[src/rtl/hazard_pkg.sv]
// hazard_pkg: mode encoding, light patterns and step counts shared by the hazard sequencer
package hazard_pkg;

  typedef enum logic [1:0] {
    CALM  = 2'd0,
    RIGHT = 2'd1,
    LEFT  = 2'd2
  } mode_e;

  localparam logic [2:0] PAT_CALM0 = 3'b101;
  localparam logic [2:0] PAT_CALM1 = 3'b010;
  localparam logic [2:0] PAT_R0    = 3'b100;
  localparam logic [2:0] PAT_R1    = 3'b010;
  localparam logic [2:0] PAT_R2    = 3'b001;
  localparam logic [2:0] PAT_L0    = 3'b001;
  localparam logic [2:0] PAT_L1    = 3'b010;
  localparam logic [2:0] PAT_L2    = 3'b100;

  localparam logic [1:0] NUM_STEPS_CALM  = 2'd2;
  localparam logic [1:0] NUM_STEPS_RIGHT = 2'd3;
  localparam logic [1:0] NUM_STEPS_LEFT  = 2'd3;

  // Unused mode code 3 reports zero steps so every step value is out of range for it
  function automatic logic [1:0] num_steps(input logic [1:0] m);
    return m == CALM  ? NUM_STEPS_CALM  :
           m == RIGHT ? NUM_STEPS_RIGHT :
           m == LEFT  ? NUM_STEPS_LEFT  : 2'd0;
  endfunction

  function automatic logic [1:0] next_mode(input logic [1:0] m);
    return m == CALM ? RIGHT : m == RIGHT ? LEFT : CALM;
  endfunction

  function automatic logic [2:0] pattern(input logic [1:0] m, input logic [1:0] s);
    return m == CALM  ? (s == 2'd0 ? PAT_CALM0 : s == 2'd1 ? PAT_CALM1 : 3'b000) :
           m == RIGHT ? (s == 2'd0 ? PAT_R0 : s == 2'd1 ? PAT_R1 : s == 2'd2 ? PAT_R2 : 3'b000) :
           m == LEFT  ? (s == 2'd0 ? PAT_L0 : s == 2'd1 ? PAT_L1 : s == 2'd2 ? PAT_L2 : 3'b000) :
           3'b000;
  endfunction

endpackage

[src/rtl/tick_prescaler.sv]
// tick_prescaler: free-running divider that pulses tick once every TICK_DIV cycles
module tick_prescaler #(
  parameter int TICK_DIV = 4
) (
  input  logic clk,
  input  logic reset,
  input  logic clear,
  output logic tick
);

  localparam int W = $clog2(TICK_DIV);
  localparam logic [W-1:0] LAST = W'(TICK_DIV - 1);

  logic [W-1:0] count_q, count_d;

  assign tick = count_q == LAST;

  // Restart on clear; counts beyond LAST (non-power-of-two divisors) also wrap to zero
  always_comb begin
    count_d = (clear || count_q >= LAST) ? '0 : count_q + W'(1);
  end

  // Counter register, cleared asynchronously by reset
  always_ff @(posedge clk or negedge reset) begin
    if (!reset) count_q <= '0;
    else        count_q <= count_d;
  end

endmodule

[src/rtl/hazard_sequencer.sv]
// hazard_sequencer: cycles wind mode on each button pulse and steps the hazard-light pattern
module hazard_sequencer
  import hazard_pkg::*;
#(
  parameter int TICK_DIV = 4
) (
  input  logic       clk,
  input  logic       reset,
  input  logic       mode_pulse,
  output logic [1:0] mode,
  output logic [2:0] lights
);

  logic [1:0] mode_q, mode_d;
  logic [1:0] step_q, step_d;
  logic       tick;
  logic       illegal;

  tick_prescaler #(.TICK_DIV(TICK_DIV)) u_pre (
    .clk   (clk),
    .reset (reset),
    .clear (mode_pulse),
    .tick  (tick)
  );

  assign illegal = step_q >= num_steps(mode_q);

  // Illegal state recovers first, a pulse beats a tick, otherwise tick advances the step
  always_comb begin
    mode_d = illegal ? CALM : mode_pulse ? next_mode(mode_q) : mode_q;
    step_d = (illegal || mode_pulse) ? 2'd0 :
             tick ? (step_q == num_steps(mode_q) - 2'd1 ? 2'd0 : step_q + 2'd1) :
             step_q;
  end

  // Mode and step registers; reset lands on CALM step 0 without waiting for a clock
  always_ff @(posedge clk or negedge reset) begin
    if (!reset) begin
      mode_q <= CALM;
      step_q <= 2'd0;
    end else begin
      mode_q <= mode_d;
      step_q <= step_d;
    end
  end

  // Outputs decode only registered state, so mode_pulse never reaches the pins combinationally
  always_comb begin
    mode   = mode_q;
    lights = illegal ? 3'b000 : pattern(mode_q, step_q);
  end

endmodule

[config.mk]
export PLATFORM = ihp-sg13g2
export DESIGN_NAME = hazard_sequencer
export DESIGN_NICKNAME = d
export VERILOG_FILES = /design/src/rtl/hazard_pkg.sv /design/src/rtl/tick_prescaler.sv /design/src/rtl/hazard_sequencer.sv
export SDC_FILE = /design/constraint.sdc
export NUM_CORES = 1
export LEC_CHECK = 0
export ABC_AREA = 1
export BUFFER_PORTS_ARGS = -buffer_cell sg13g2_buf_2
export CAP_MARGIN = 30
export CORE_AREA = 25 25 88 91
export DETAILED_ROUTE_END_ITERATION = 12
export DIE_AREA = 0 0 113 116
export GPL_TIMING_DRIVEN = 1
export HOLD_SLACK_MARGIN = 0.12
export PLACE_DENSITY_LB_ADDON = 0.08
export SYNTH_ARGS = -nofsm -noshare
export SYNTH_HDL_FRONTEND = slang
export SYNTH_SLANG_ARGS = --single-unit
[constraint.sdc]
create_clock -name clk -period 1.5 [get_ports clk]
set_clock_uncertainty 0.05 [all_clocks]
set_input_delay 0.075 -clock clk [delete_from_list [all_inputs] [get_ports clk]]
set_output_delay 0.075 -clock clk [all_outputs]
set_load 0.02 [all_outputs]
[ihp-sg13g2_excerpts/config.mk]
# From ihp-sg13g2/config.mk (excerpt)
# A value set with ?= is a default, which the design's own settings replace.
export DONT_USE_CELLS += \
sg13g2_lgcp_1 \
sg13g2_sighold \
sg13g2_slgcp_1 \
sg13g2_dfrbp_2
export CORE_MARGIN ?= 17.5
export PLACE_DENSITY ?= 0.65
export MIN_ROUTING_LAYER    ?= Metal2
export MAX_ROUTING_LAYER    ?= Metal5
[ihp-sg13g2_excerpts/tech.lef]
# From ihp-sg13g2/lef/sg13g2_tech.lef (excerpt)
LAYER Metal1
  TYPE ROUTING ;
  DIRECTION HORIZONTAL ;
  PITCH 0.42 ;
  WIDTH 0.16 ;
END Metal1
LAYER Metal2
  TYPE ROUTING ;
  DIRECTION VERTICAL ;
  PITCH 0.48 ;
  WIDTH 0.20 ;
END Metal2
LAYER Metal3
  TYPE ROUTING ;
  DIRECTION HORIZONTAL ;
  PITCH 0.42 ;
  WIDTH 0.20 ;
END Metal3
LAYER Metal4
  TYPE ROUTING ;
  DIRECTION VERTICAL ;
  PITCH 0.48 ;
  WIDTH 0.20 ;
END Metal4
LAYER Metal5
  TYPE ROUTING ;
  DIRECTION HORIZONTAL ;
  PITCH 0.42 ;
  WIDTH 0.20 ;
END Metal5
# From ihp-sg13g2/lef/sg13g2_stdcell.lef (excerpt)
SITE CoreSite
  CLASS CORE ;
  SIZE 0.48 BY 3.78 ;
END CoreSite
[ihp-sg13g2_excerpts/setRC.tcl]
# From ihp-sg13g2/setRC.tcl (excerpt)
# Resistance in kohm and capacitance in pF, per um of wire. Final timing uses extracted values instead.
set_layer_rc -layer Metal2 -resistance 2.53519E-03 -capacitance 1.69121E-04
set_layer_rc -layer Metal3 -resistance 1.54329E-03 -capacitance 1.82832E-04
set_layer_rc -layer Metal4 -resistance 6.31424E-04 -capacitance 1.66454E-04
set_layer_rc -layer Metal5 -resistance 6.84051E-04 -capacitance 8.57431E-05
set_wire_rc -signal -resistance 2.07259E-03 -capacitance 1.73072E-04
set_wire_rc -clock -resistance 2.48603E-03 -capacitance 1.44812E-04
[ihp-sg13g2_excerpts/cells.lib]
/* Excerpt of the cell library that the flow read, with its values unchanged. Cells: for some kinds
   of gate, the type with the most total area after synthesis of run 1. It also covers part of the
   worst setup path after synthesis of run 1. Some of that path's arcs have their delay table, with
   only the index points near the path's slews and loads. Everything else is left out. */
/* ihp-sg13g2/lib/sg13g2_stdcell_typ_1p20V_25C.lib */
library (sg13g2_stdcell_typ_1p20V_25C) {
  delay_model : table_lookup;
  capacitive_load_unit (1,pf);
  leakage_power_unit : "1pW";
  time_unit : "1ns";
  voltage_unit : "1V";
  nom_temperature : 25;
  nom_voltage : 1.2;
  operating_conditions (sg13g2_stdcell_typ_1p20V_25C) {
    process : 1;
    temperature : 25;
    voltage : 1.2;
  }
  lu_table_template (TIMING_DELAY_7x7ds1) {
    variable_1 : input_net_transition;
    variable_2 : total_output_net_capacitance;
  }
  cell (sg13g2_dfrbpq_1) {
    area : 48.9888;
    cell_leakage_power : 510.516;
    pin (Q) {
      direction : "output";
      function : "IQ";
      timing () {
        related_pin : "CLK";
        timing_sense : non_unate;
        timing_type : rising_edge;
        cell_rise (TIMING_DELAY_7x7ds1) {
          index_1 ("0.0186, 0.0966");
          index_2 ("0.039, 0.0648");
          values ( \
            "0.264872, 0.336742", \
            "0.303134, 0.374646" \
          );
        }
      }
    }
    pin (CLK) {
      direction : "input";
      capacitance : 0.00276968;
    }
    pin (D) {
      direction : "input";
      capacitance : 0.00141962;
    }
    pin (RESET_B) {
      direction : "input";
      capacitance : 0.00508666;
    }
    ff (IQ,IQN) {
      clear : "RESET_B'";
      clocked_on : "CLK";
      next_state : "D";
    }
  }
  cell (sg13g2_inv_4) {
    area : 10.8864;
    pin (Y) {
      direction : "output";
      function : "!(A)";
      timing () {
        related_pin : "A";
        timing_sense : negative_unate;
        timing_type : combinational;
        cell_fall (TIMING_DELAY_7x7ds1) {
          index_1 ("0.0966, 0.174, 0.3294, 0.6408");
          index_2 ("0.001, 0.0936");
          values ( \
            "0.0319803, 0.117677", \
            "0.0399339, 0.151627", \
            "0.0498548, 0.202455", \
            "0.0632911, 0.277363" \
          );
        }
      }
    }
    pin (A) {
      direction : "input";
      capacitance : 0.0112211;
    }
  }
  cell (sg13g2_nand2_2) {
    area : 10.8864;
    cell_leakage_power : 160.595;
    pin (Y) {
      direction : "output";
      function : "!(A*B)";
      timing () {
        related_pin : "A";
        timing_sense : negative_unate;
        timing_type : combinational;
        cell_rise (TIMING_DELAY_7x7ds1) {
          index_1 ("0.0186, 0.0966");
          index_2 ("0.001, 0.0468");
          values ( \
            "0.0204448, 0.0866931", \
            "0.0389719, 0.129352" \
          );
        }
        cell_fall (TIMING_DELAY_7x7ds1) {
          index_1 ("0.0186, 0.0966");
          index_2 ("0.001, 0.0468");
          values ( \
            "0.027759, 0.128487", \
            "0.0486642, 0.169885" \
          );
        }
      }
    }
    pin (A) {
      direction : "input";
      capacitance : 0.00559162;
    }
    pin (B) {
      direction : "input";
      capacitance : 0.00571313;
    }
  }
  cell (sg13g2_nor2_2) {
    area : 10.8864;
    pin (Y) {
      direction : "output";
      function : "!(A+B)";
      timing () {
        related_pin : "A";
        timing_sense : negative_unate;
        timing_type : combinational;
        cell_rise (TIMING_DELAY_7x7ds1) {
          index_1 ("0.0186, 0.0966, 0.174");
          index_2 ("0.001, 0.0234, 0.039");
          values ( \
            "0.0393946, 0.106203, 0.15156", \
            "0.0627281, 0.136898, 0.183051", \
            "0.0745904, 0.16073, 0.209575" \
          );
        }
      }
    }
    pin (A) {
      direction : "input";
      capacitance : 0.00580332;
    }
    pin (B) {
      direction : "input";
      capacitance : 0.00560432;
    }
  }
  cell (sg13g2_o21ai_1) {
    area : 9.072;
    cell_leakage_power : 126.64;
    pin (Y) {
      direction : "output";
      function : "!((A1+A2)*B1)";
    }
    pin (A1) {
      direction : "input";
      capacitance : 0.00337155;
    }
    pin (A2) {
      direction : "input";
      capacitance : 0.0033406;
    }
    pin (B1) {
      direction : "input";
      capacitance : 0.00320963;
    }
  }
  cell (sg13g2_xnor2_1) {
    area : 14.5152;
    cell_leakage_power : 194.767;
    pin (Y) {
      direction : "output";
      function : "!(A^B)";
    }
    pin (A) {
      direction : "input";
      capacitance : 0.00562179;
    }
    pin (B) {
      direction : "input";
      capacitance : 0.00508831;
    }
  }
}
======== Word-level counts from Yosys, hierarchy flattened ========
Cells that the tools add are included.
operators by class
  add/subtract/negate cells ............... 3
  $lt $le $gt $ge ......................... 2
  eq/ne operators ......................... 6
  muxes and demuxes ....................... 23
  reduce and logical (&&, ||, !) cells .... 6
operators with widths
  cell                                                       number
  2-to-1 mux 3 bit                                           9
  2-to-1 mux 2 bit                                           13
  equality test 2 bit (second input constant)                3
  adder 2 x 1 -> 2 bit (second input constant)               2
  equality test 2 x 1 -> 1 bit (second input constant)       2
  zero test 2 bit                                            2
  nonzero test 2 bit                                         2
  equality test 2 bit                                        1
  greater-or-equal comparator 2 bit                          1
  greater-or-equal comparator 2 bit (second input constant)  1
  logical OR 1 bit                                           2
  subtractor 2 x 1 -> 2 bit (second input constant)          1
  2-to-1 mux 1 bit                                           1
word-level totals
  bits in registers ....................... 6
  input port bits ......................... 3
  output and inout port bits .............. 5
  word-level logic and storage cells ...... 43

======== Logic depth before layout (Yosys ltp) ========
Gate-level depths: netlist of run 1.
  depth after elaboration ................. 9
  mapped depth ............................ 8
  gate-level depth less buffers ........... 8

======== Cells and area by module ========
From an unflattened synthesis of run 1, not the netlist that was laid out.
second synthesis, totals
  cells, all modules ...................... 55
  area total of the unflattened synthesis .. 733.0 µm²
modules (own cells, without submodules)
  module            instances  cells an instance  area each (µm²)  sequential area each (µm²)
  hazard_sequencer  1          46                 575.2            196.0
  tick_prescaler    1          9                  157.9            98.0

======== Worst setup path after synthesis of run 1 ========
OpenSTA, ideal clock, no wires.
  kind .................................... register -> register
  from .................................... register mode_q[0], in the netlist mode[0]
  to ...................................... register step_q[1]
  library setup time ...................... 0.118 ns
  arrival time ............................ 0.739 ns
  required time ........................... 1.332 ns
  path slack .............................. 0.593 ns
  cell stages (with the launch flop) ...... 9
  path buffers ............................ 0
  clock period less this slack ............ 0.907 ns
  cells stage by stage .................... dfrbpq_1 > inv_4 > nand2_2 > nand3_1 > nand2_2 > nand2_2 > nor2_2 > nand2_2 > nand2_2
on the way
  longest elaborated chain between the ends .. 9
  elaborated cells on any way between the ends .. 14
  those cells by class .................... add/sub (1); order compare (1); eq/ne (3); mux (6); reduce/logical (3)
ends and longest elaborated chain
  element                        line                    source
  start, declared                hazard_sequencer.sv:14  logic [1:0] mode_q, mode_d;
  start signal, assigned         hazard_sequencer.sv:42  mode_q <= mode_d;
  equality test 2 bit            hazard_pkg.sv:27        m == LEFT ? NUM_STEPS_LEFT : 2'd0;
  2-to-1 mux 2 bit               hazard_pkg.sv:27
  2-to-1 mux 2 bit               hazard_pkg.sv:26        m == RIGHT ? NUM_STEPS_RIGHT :
  2-to-1 mux 2 bit (*)           hazard_pkg.sv:25        return m == CALM ? NUM_STEPS_CALM :
  subtractor 2 x 1 -> 2 bit      hazard_sequencer.sv:32  tick ? (step_q == num_steps(mode_q) - 2'd1 ? 2'd0 : step_q + 2'd1) :
  equality test 2 bit            hazard_sequencer.sv:32
  2-to-1 mux 2 bit (2 in a row)  hazard_sequencer.sv:32
  2-to-1 mux 2 bit               hazard_sequencer.sv:31  step_d = (illegal || mode_pulse) ? 2'd0 :
  end signal, assigned           hazard_sequencer.sv:43  step_q <= step_d;
  end, declared                  hazard_sequencer.sv:15  logic [1:0] step_q, step_d;
Every way passes the cells marked *; elsewhere a longest branch is shown, timed or not. The select of a mux whose other input is x is not followed.
A chain may end at the register's enable or synchronous reset.

======== Final worst setup path of run 1 ========
  from .................................... register mode_q[1], in the netlist mode[1]
  to ...................................... register step_q[1]
Same word-level chain as after synthesis.

======== Cells and area after synthesis of run 1, for the excerpt's cell types ========
cells by type
  cell type                      number  area (µm²)
  dfrbpq_1                       6       293.9
  nand2_2                        7       76.2
  o21ai_1                        5       45.4
  xnor2_1                        3       43.5
  inv_4                          2       21.8
  nor2_2                         1       10.9
  types not in the excerpt (10)  26      228.6
  total                          50      720.3

======== Cell delays on the worst setup path before layout of run 1 ========
OpenSTA, ideal clock, no wires.
start of the path
  kind .................................... register -> register
  clock arrival at the launching flip-flop .. 0.0000 ns
arc by arc
  cell type  arc       transitions   slew at the input (ns)  fanout  load capacitance (pF)  cell delay (ns)  output arrival (ns)
  dfrbpq_1   CLK -> Q  rise -> rise  0.0000                  8       0.0555                 0.3017           0.3017
  inv_4      A -> Y    rise -> fall  0.2316                  4       0.0145                 0.0620           0.3637
  nand2_2    A -> Y    fall -> rise  0.0474                  2       0.0058                 0.0352           0.3990
  nand3_1    A -> Y    rise -> fall  0.0310                  1       0.0055                 0.0757           0.4747
  nand2_2    A -> Y    fall -> rise  0.0723                  4       0.0145                 0.0577           0.5323
  nand2_2    A -> Y    rise -> fall  0.0488                  4       0.0150                 0.0691           0.6014
  nor2_2     A -> Y    fall -> rise  0.0606                  1       0.0057                 0.0668           0.6682
  nand2_2    A -> Y    rise -> fall  0.0453                  1       0.0055                 0.0455           0.7137
  nand2_2    A -> Y    fall -> rise  0.0353                  1       0.0014                 0.0250           0.7388
at the end point
  arrival time ............................ 0.7388 ns
  required time ........................... 1.3316 ns
  path slack .............................. 0.5929 ns

==> out/metrics.yaml, run 1 <==
outcome: "complete, no violations"
chipWidth_microns: 113
vias_in_the_first_global_route: 376
stdcell_count: 62
source_of_the_worst_hold_timing_path: "u_pre.count_q[0]"
place_ws_ns: 0.537
place_congestion: 0.480
worst_hold_class: "reg2reg"
grt_antenna_before_repair: 0
cts_htree_levels: 1
power_leakage_uw: 0.198
setup.reg_to_reg.worst_slack_ns: 0.54
detailed_place_hpwl_microns: 1060
fp.dieH_microns: 116
rsz0062_at_grt: "false"
post_drt_via_cell_ratio: 5.60
flow.area_growth_from_synthesis_pct: 17.1
tapcell.inserted: 0
wire_per_inst_microns: 21.1
fillers: 303
cts_tree: "built"
drt_drc_violations_left: 0
drt.antenna.violating_nets: 0
max_slew.worst_pin.slew_ns: 0.200
clk_path_buf_depth: 2
final-hold-violation-count: 0
max_freq_mhz: 1040
synthSimpleGateAreaFrac_pct: 35.8
worstSetupEndpointType: "flip-flop"
synth_compound_gate_area_share_pct: 10.1
timing.final.setup_violations: 0
combinational_family_with_the_most_area_after_synthesis: "simple AND/OR/NAND/NOR gates"
cp_max_fo: 7
maxCapViolations: 0
ff_latch_area_sq_um: 294
hold_end: "u_pre.count_q[0]"
timing_max_transition_violations_final: 0
synth_seq_cells: 6
cts-buffers-inserted: 3
grt_first_pass_wirelength_microns: 2270
final_nets: 67
design.portCount: 8
placementRows: 17
gr-total-overflow: 0
reg2reg_to: "step_q[1]"
hold-path-cell-count: 1
ys_types: 16
multiInputGateArea_sq_um: 374
antennaDiodeCount: 0
worst_vdd_ir_uv: 2200
detail_route.first_pass.iterations: 2
postLayoutSetupSlackWorst_ns: 0.537
route.vias.total: 347
syn_avg_cell_area_sq_um: 14.4
wire_length_after_detailed_routing_microns: 1310
crit_path_start_kind: "flip-flop"
tritoncts_num_sinks: 6
ys_warn_count: 1
post_route_clock_period_utilization_pct: 64.2
pin_count_of_the_biggest_net_entering_global_routing: 9
netlist_instances: 50
grt_use_total_pct: 1.54
initial_core_util_pct: 18.0
max_fanout_violation_count: 0
clock_input_transition_at_the_sequential_cells_of_the_worst_setup_and_hold_paths_ns: 0.04
syn-num-nets: 53
worst_skew_late_latency_ns: 0.14
ys_seq_area_share_pct: 40.8
power.density_cell_area_nw_per_um2: 861
whs_ns: 0.221
share_of_cell_area_taken_by_muxes_after_synthesis_pct: 0
layout-drive-gt1-share_pct: 35.5
timing.reg2reg.worst_path_depth: 8
setup.worst_path.class: "reg2reg"
core_sq_um: 4010
max-slew-margin-rel_pct: 92.0
post_cts.repair.setup_buffers: 0
placed_cells: 57
placement.io_buffers: 7
arrival_ns: 0.94
yosys.area_share.xor_xnor_pct: 6.05
detailedRoute.firstIterationViolations: 31
totalNegativeSetupSlack_ns: 0
layout_min_cycle_time_ns: 0.963
netlist_area_sq_um: 720
crit_required_ns: 1.47
clk_root_buffer_cell: "buf_2"
critical_path.reg2reg.startpoint: "mode[1]"
die_area_sq_um: 13100
[per-stage QoR]
step	area (sq um)	power (uW)	utilization (%)
final	844	726	21.0
after global routing	844	794	21.0
after CTS	844	739	21.0
after detailed placement	784	661	19.5
after global placement	784	671	19.5
after floorplan	720	558	-
[routing by layer]
metal   vias to the layer above  wire [microns]  global-route usage [%]
Metal2                      151             764                    4.43
Metal5                        -               0                       0
Metal4                        0               0                       0
Metal3                        0             544                    1.99
Metal1                      196               -                       -
[cell type report]
cell class,count,share of cell area [%]
repair buffers,9,11.4
multi-input cells,39,44.3
inverters,5,6.24
clock buffers,3,3.23
flip-flops and latches,6,34.8
[worst max-delay path, cell delays in order (launching register included)]
cell and delay [ns]:
dfrbpq_1 0.29, inv_4 0.07, nand2_2 0.05, nand3_1 0.08
nand2_2 0.07, nand2_2 0.08, nor2_2 0.08, nand2_2 0.05
nand2_2 0.03
[state kept, by name, indices dropped and copies added (netlist names)]
signal         flops
mode               2
step_q             2
u_pre.count_q      2
[Yosys cell counts]
master	instances	area (sq um)
nor2_1	4	29.0
nand2b_1	1	9.07
inv_1	1	5.44
nor2_2	1	10.9
a21oi_1	3	27.2
inv_8	1	18.1
dfrbpq_1	6	294
inv_2	1	7.26
nand2_2	7	76.2
nand2_1	6	43.5
inv_4	2	21.8
nand3_1	3	27.2
nor2b_1	2	18.1
o21ai_1	5	45.4
xnor2_1	3	43.5
nand4_1	4	43.5
[placed cells by master, fill, tap and decap left out, types with 3 or more instances in the layout]
cell type,instances
buf_2,10
nand2_2,7
nand2_1,6
dfrbpq_1,6
o21ai_1,5
nand4_1,4
nor2_1,4
xnor2_1,3
a21oi_1,3
nand3_1,3
[where the power goes]
part	internal (uW)	switching, uW	total (uW)
logic	136	185	321
registers	274	59.4	333
clock network	39.2	32.8	72.2
[worst max path at each step]
stage                 start   endpoint  slack [ns]  cells past startpoint
floorplan           mode[0]  step_q[1]        0.59                      8
global placement    mode[1]  step_q[1]        0.53                      8
detailed placement  mode[1]  step_q[1]        0.54                      8
CTS                 mode[1]  step_q[1]        0.52                      8
global route        mode[1]  step_q[1]        0.44                      8
finish              mode[1]  step_q[1]        0.54                      8
[repair_timing]
item / CTS / global route
gates resized for setup: 0 / 0
hold buffers: 2 / 0
hold endpoints to repair: 8 / 0
[cell families (layout without fill, tap and decap cells)]
| family | Yosys count | after routing |
|---|---|---|
| flops | 6 | 6 |
| simple gates | 28 | 28 |
| xor+xnor | 3 | 3 |
| compound gates | 8 | 8 |
| buf+inv | 5 | 17 |
No activity file was read; power rests on OpenSTA's default activity.
==> inputs of run 2 (changes only) <==
- ABC_AREA: 1 -> 0
- clock period: 1.5 -> 0.8 ns (I/O delays scaled with it)
==> run 2 against run 1 <==
Against the previous run: wire length shrank 2.1%; critical path depth is 4 lower; sequential cell count unchanged; core utilization down 0.68 points; cell count decreased by 16%; sequential power up 60%; largest power group unchanged; design area shrank 3.2%; the flow now finishes with violations (negative setup slack).
==> out/metrics.yaml, run 2 <==
netlist_instances: 33  # -34%
initial_core_util_pct: 14.8  # -3.2 points
clk_path_buf_depth: 2  # unchanged
synth_seq_cells: 6  # unchanged
pin_count_of_the_biggest_net_entering_global_routing: 8  # -1
clock_input_transition_at_the_sequential_cells_of_the_worst_setup_and_hold_paths_ns: 0.04  # about the same
crit_path_largest_cell_delay_ns: 0.19  # -0.10 ns
final_nets: 57  # -15%
syn_avg_cell_area_sq_um: 18.0  # +25%
outcome: "finished with violations"
whs_ns: 0.254  # +0.0327 ns
synth.top_cells.by_count: "7 x nor2_1, 6 x dfrbpq_1, 3 x nand2b_1"
yosys.area_share.xor_xnor_pct: 4.89  # -1.2 points
ys_dominant_reg_cell: "dfrbpq_1"
tritoncts_num_sinks: 6  # unchanged
final_cell_mix: "11 x buf_2, 5 x nor2_1, 4 x buf_1"
vias_in_the_first_global_route: 307  # -18%
worst_hold_class: "reg2reg"
totalNegativeSetupSlack_ns: -0.0369  # -0.0369 ns
global_route.peak_usage_layer: "Metal2"
ys_types: 17  # +1
post_route_clock_period_utilization_pct: 103
cts_tree: "built"
post_drt_via_cell_ratio: 5.56  # -0.70%
violations: "negative setup slack"
design.portCount: 8  # unchanged
antennaDiodeCount: 0  # unchanged
max_fanout_violation_count: 0  # unchanged
ys_warn_count: 1  # unchanged
arrival_ns: 0.73  # -0.21 ns
worst_skew_late_latency_ns: 0.14  # about the same
critical-path-top-delay-family: "flip-flops"
fp.dieH_microns: 116  # unchanged
grt_use_total_pct: 1.37  # -0.17 points
rsz0062_at_grt: "true"
place_ws_ns: 0.0435  # -0.494 ns
detail_route.first_pass.iterations: 3  # +1
place_congestion: 0.470  # -2.2%
core_sq_um: 4010  # unchanged
max_slew.worst_pin.slew_ns: 0.119  # -0.0808 ns
placementRows: 17  # unchanged
worst_vdd_ir_uv: 5590  # +150%
ys_seq_area_share_pct: 49.5  # +8.7 points
stdcell_count: 52  # -16%
max-slew-margin-rel_pct: 95.2  # +3.2 points
power_leakage_uw: 0.203  # +2.4%
synthSimpleGateAreaFrac_pct: 22.6  # -13 points
synth.top_cells.by_area: "dfrbpq_1 50%, nor2_1 8.6%, mux2_2 6.7%, nand2b_1 4.6%, buf_8 4.0%"
critPathBufInv: 1  # unchanged
tapcell.inserted: 0  # unchanged
gr-total-overflow: 0  # unchanged
fraction_of_metal4_tracks_used_by_global_routing_pct: 0  # unchanged
detailedRoute.firstIterationViolations: 20  # -35%
setup.worst_path.class: "reg2out"
fin_total_pwr_uw: 1110  # +52%
layout_min_cycle_time_ns: 0.820
drt.antenna.violating_nets: 0  # unchanged
postLayoutSetupSlackWorst_ns: -0.0203  # -0.558 ns
route.vias.total: 289  # -17%
chipWidth_microns: 113  # unchanged
synth_most_common_cell: "nor2_1"
power.density_cell_area_nw_per_um2: 1360  # +57%
cp_max_fo: 4  # -3
grt_first_pass_wirelength_microns: 1820  # -20%
flow.area_growth_from_synthesis_pct: 37.6
synth.top_cell.area_share_pct: 49.5  # +8.7 points
final-hold-violation-count: 0  # unchanged
combinational_family_with_the_most_area_after_synthesis: "simple AND/OR/NAND/NOR gates"
wire_length_after_detailed_routing_microns: 1280  # -2.1%
maxCapViolations: 0  # unchanged
use_metal2_pct: 3.83  # -0.60 points
placement.io_buffers: 7  # unchanged
cts_htree_levels: 1  # unchanged
worstSetupEndpointType: "output pin"
placed_cells: 42  # -26%
synth_compound_gate_area_share_pct: 7.33  # -2.7 points
syn-num-nets: 36  # -32%
layout-drive-gt1-share_pct: 46.2  # +11 points
cts-buffers-inserted: 3  # unchanged
timing_max_transition_violations_final: 0  # unchanged
wire_per_inst_microns: 24.6  # +17%
final_common_cell: "buf_2"
crit_required_ns: 0.71  # -0.76 ns
crit_path_start_kind: "flip-flop"
drt_drc_violations_left: 0  # unchanged
clk_root_buffer_cell: "buf_2"
grt_antenna_before_repair: 0  # unchanged
detailed_place_hpwl_microns: 928  # -13%
worst_path_max_delay_cell: "dfrbpq_2"
die_area_sq_um: 13100  # unchanged
largest_area_contributor_in_the_synthesized_netlist: "dfrbpq_1"
path_cells: "nand2b_1 > mux2_2 > nor2_2 > buf_2"
netlist_area_sq_um: 593  # -18%
max_freq_mhz: 1220
share_of_cell_area_taken_by_muxes_after_synthesis_pct: 9.79  # +9.8 points
gr-usage-metal3_pct: 1.85  # -0.14 points
timing.final.setup_violations: 2  # +2
## run 2: changes by cell type in the layout (fill, tap and decap cells not counted), moves of 2 or more
| cell | change |
|---|---|
| dfrbpq_1 | -3 |
| nand2_1 | -4 |
| a21oi_1 | -3 |
| xnor2_1 | -2 |
| mux2_2 | +2 |
| nand3_1 | -3 |
| buf_1 | +4 |
| nand2b_1 | +2 |
| buf_8 | +2 |
| o21ai_1 | -5 |
| nand4_1 | -3 |
| dfrbpq_2 | +3 |
| nand2_2 | -7 |
| a21oi_2 | +2 |
## run 2: power by group
part / switching (uW) / internal, uW / total, uW
sequential: 35.8 / 497 / 533
combinational: 215 / 223 / 438
clock: 62.7 / 73.5 / 136
## run 2: layer usage
layer / wire [microns] / vias up
Metal1: - / 157
Metal2: 786 / 132
Metal3: 495 / 0
Metal4: 0 / 0
Metal5: 0 / -
## run 2: cells by family after synthesis
group,Yosys count
xor+xnor,2
flops,6
compound gates,4
simple gates,16
mux,3
buf+inv,2
## run 2: what timing repair did
item	in CTS	in global routing
endpoints found under the hold margin	11	0
pin swaps	0	1
gates resized for setup	7	7
endpoints found under the setup margin	3	5
setup buffers	7	0
hold buffers	2	0
## run 2: area by class of cell
cell class / instances / area [sq um]
Sequential cell: 6 / 299
Clock buffer: 3 / 27.2
Timing Repair Buffer: 17 / 196
Fill cell: 292 / 3190
Multi-Input combinational cell: 25 / 283
Inverter: 1 / 10.9
## run 2: path summary, 6_finish.rpt
| path | start | to | slack (ns) | cells after the start |
|---|---|---|---|---|
| worst max register to register | mode[0] | mode[1] | 0.04 | 4 |
| worst max-delay path | mode[1] | lights[0] | -0.02 | 4 |
| min in group asynchronous | reset | step_q[1] | 0.44 | 2 |
| worst min-delay path | u_pre.count_q[0] | u_pre.count_q[0] | 0.25 | 1 |
| max in group asynchronous | reset | mode[0] | 0.24 | 2 |
| worst min register to register | u_pre.count_q[0] | u_pre.count_q[0] | 0.25 | 1 |
## run 2: worst register-to-register path, stage by stage, from the launching register on
cell,delay (ns)
dfrbpq_2,0.19
nand2b_1,0.10
buf_1,0.09
mux2_1,0.13
a21oi_2,0.06
## run 2: metrics by stage
stage,utilization (%),area (sq um)
2_1_floorplan,-,593
3_3_place_gp,16.3,655
3_5_place_dp,16.3,655
4_1_cts,19.6,787
5_1_grt,20.4,816
6_report,20.4,816
==> inputs of run 3 (changes only) <==
==> constraint.sdc (replaced) <==
create_clock -name clk -period 0.8 [get_ports clk]
set_clock_uncertainty 0.05 [all_clocks]
set_input_delay 0.12 -clock clk [delete_from_list [all_inputs] [get_ports clk]]
set_output_delay 0.12 -clock clk [all_outputs]
set_load 0.02 [all_outputs]
==> run 3 against run 2 <==
Against the previous run: the run still ends with negative setup slack unresolved; via count up 8.0%; register-to-register slack got worse by 0.02 ns; largest cell class unchanged; die area unchanged; design area rose by 7.8%.
==> out/metrics.yaml, run 3 (synthesized netlist as in run 2, its figures left out) <==
outcome: "finished with violations"
violations: "negative setup slack"
worstSetupEndpointType: "output pin"
grt_first_pass_wirelength_microns: 2120  # +16%
drt_drc_violations_left: 0  # unchanged
maxCapViolations: 0  # unchanged
power.density_cell_area_nw_per_um2: 1450  # +6.6%
cts_htree_levels: 1  # unchanged
clk_root_buffer_cell: "buf_2"
antennaDiodeCount: 0  # unchanged
worst_path_max_delay_cell: "dfrbpq_2"
worst_hold_class: "in2reg"
detailedRoute.firstIterationViolations: 10  # -50%
arrival_ns: 0.74  # about the same
detail_route.first_pass.iterations: 3  # unchanged
fin_total_pwr_uw: 1270  # +15%
worst_skew_late_latency_ns: 0.15  # about the same
crit_path_largest_cell_delay_ns: 0.20  # about the same
final_common_cell: "buf_1"
timing_max_transition_violations_final: 0  # unchanged
vias_in_the_first_global_route: 345  # +12%
metal3WireLength_microns: 595  # +20%
crit_path_start_kind: "flip-flop"
max_fanout_violation_count: 0  # unchanged
path_cells: "nand2b_1 > mux2_2 > nor2_2 > buf_8"
max_slew.worst_pin.slew_ns: 0.126  # +0.00659 ns
setup.worst_path.class: "reg2out"
layout-drive-gt1-share_pct: 35.0  # -11 points
wl_metal2_microns: 768  # -2.3%
final-hold-violation-count: 0  # unchanged
tritoncts_num_sinks: 6  # unchanged
placement.cell_area_sq_um: 699  # +6.6%
place_congestion: 0.478  # +1.7%
max-slew-margin-rel_pct: 95.0  # -0.26 points
final_cell_mix: "15 x buf_1, 8 x buf_2, 5 x nor2_1"
grt_use_total_pct: 1.58  # +0.21 points
post_route_clock_period_utilization_pct: 114  # +11 points
cts-buffers-inserted: 3  # unchanged
tapcell.inserted: 0  # unchanged
cp_max_fo: 5  # +1
max_freq_mhz: 1100  # -9.8%
power_leakage_uw: 0.200  # -1.4%
crit_required_ns: 0.63  # -0.08 ns
placementRows: 17  # unchanged
route.vias.total: 312  # +8.0%
design.portCount: 8  # unchanged
layout_min_cycle_time_ns: 0.910  # +0.0894 ns
metal4_length_microns: 0  # unchanged
flow.area_growth_from_synthesis_pct: 48.3
post_route_standard_cell_area_excluding_fillers_sq_um: 880  # +7.8%
die_area_sq_um: 13100  # unchanged
chipWidth_microns: 113  # unchanged
initial_core_util_pct: 14.8  # unchanged
final_nets: 65  # +14%
gr-total-overflow: 0  # unchanged
rsz0062_at_grt: "true"
wire_length_after_detailed_routing_microns: 1360  # +6.5%
drt.antenna.violating_nets: 0  # unchanged
postLayoutSetupSlackWorst_ns: -0.110  # -0.0894 ns
wire_per_inst_microns: 22.7  # -7.7%
cts_tree: "built"
fp.dieH_microns: 116  # unchanged
clk_path_buf_depth: 2  # unchanged
placement.io_buffers: 7  # unchanged
worst_vdd_ir_uv: 3350  # -40%
grt_antenna_before_repair: 0  # unchanged
detailed_place_hpwl_microns: 1020  # +9.6%
core_sq_um: 4010  # unchanged
timing.final.setup_violations: 3  # +1
clock_input_transition_at_the_sequential_cells_of_the_worst_setup_and_hold_paths_ns: 0.04  # about the same
pin_count_of_the_biggest_net_entering_global_routing: 7  # -1
post_drt_via_cell_ratio: 5.20  # -6.4%
run 3: cell types whose count changed in the layout (fill, tap and decap cells not counted), sizes merged:
cell / change
buf: +9
dlygate4sd3: -1
run 3: cell type report:
cell class | instances | area [sq um]
clock buffers | 3 | 27.2
fillers | 288 | 3130
inverters | 1 | 10.9
multi-input cells | 25 | 278
flip-flops and latches | 6 | 299
repair buffers | 25 | 265
run 3: final timing paths:
path	startpoint	to	slack, ns	cells past startpoint
worst min register to register	u_pre.count_q[0]	u_pre.count_q[0]	0.25	1
worst min-delay path	mode_pulse	step_q[0]	0.13	3
min in group asynchronous	reset	step_q[1]	0.16	1
max in group asynchronous	reset	u_pre.count_q[1]	0.52	1
worst max-delay path	mode[1]	lights[0]	-0.11	4
worst max register to register	mode[0]	mode[1]	0.02	5
run 3: report_power, final:
group / internal, uW / switching (uW)
Sequential: 496 / 39.0
Combinational: 353 / 235
Clock: 73.8 / 74.5
Total: 923 / 349
run 3: through the flow:
stage	util (%)	setup WS (ns)	setup TNS, ns	hold slack [ns]	cells
global route	21.9	-0.148	-0.466	0.137	60
detailed placement	17.4	0.000364	0	0.244	47
CTS	21.1	-0.120	-0.314	0.138	58
global placement	17.4	-0.0147	-0.0147	0.235	47
floorplan	-	0.0191	0	0.123	33
finish	21.9	-0.110	-0.284	0.135	60
run 3: what timing repair did:
action | in CTS | in global routing
endpoints found under the setup margin | 4 | 6
hold buffers | 1 | 0
cloned | 0 | 0
setup buffers | 7 | 4
gates resized for setup | 7 | 3
pin swaps | 2 | 2
hold endpoints to repair | 3 | 0
run 3: critical path, delay by kind of cell (launching register included):
kind | cells | cell delay (ns)
DFF | 1 | 0.20
and+or+nand+nor | 2 | 0.16
muxes | 1 | 0.14
buffers and inverters | 1 | 0.08
run 3: routing by layer:
metal / global-route usage (%) / share of wire [%] / vias to the layer above
Metal5: 0 / 0 / -
Metal4: 0 / 0 / 0
Metal3: 2.63 / 44 / 0
Metal2: 3.80 / 56 / 141
Metal1: - / - / 171
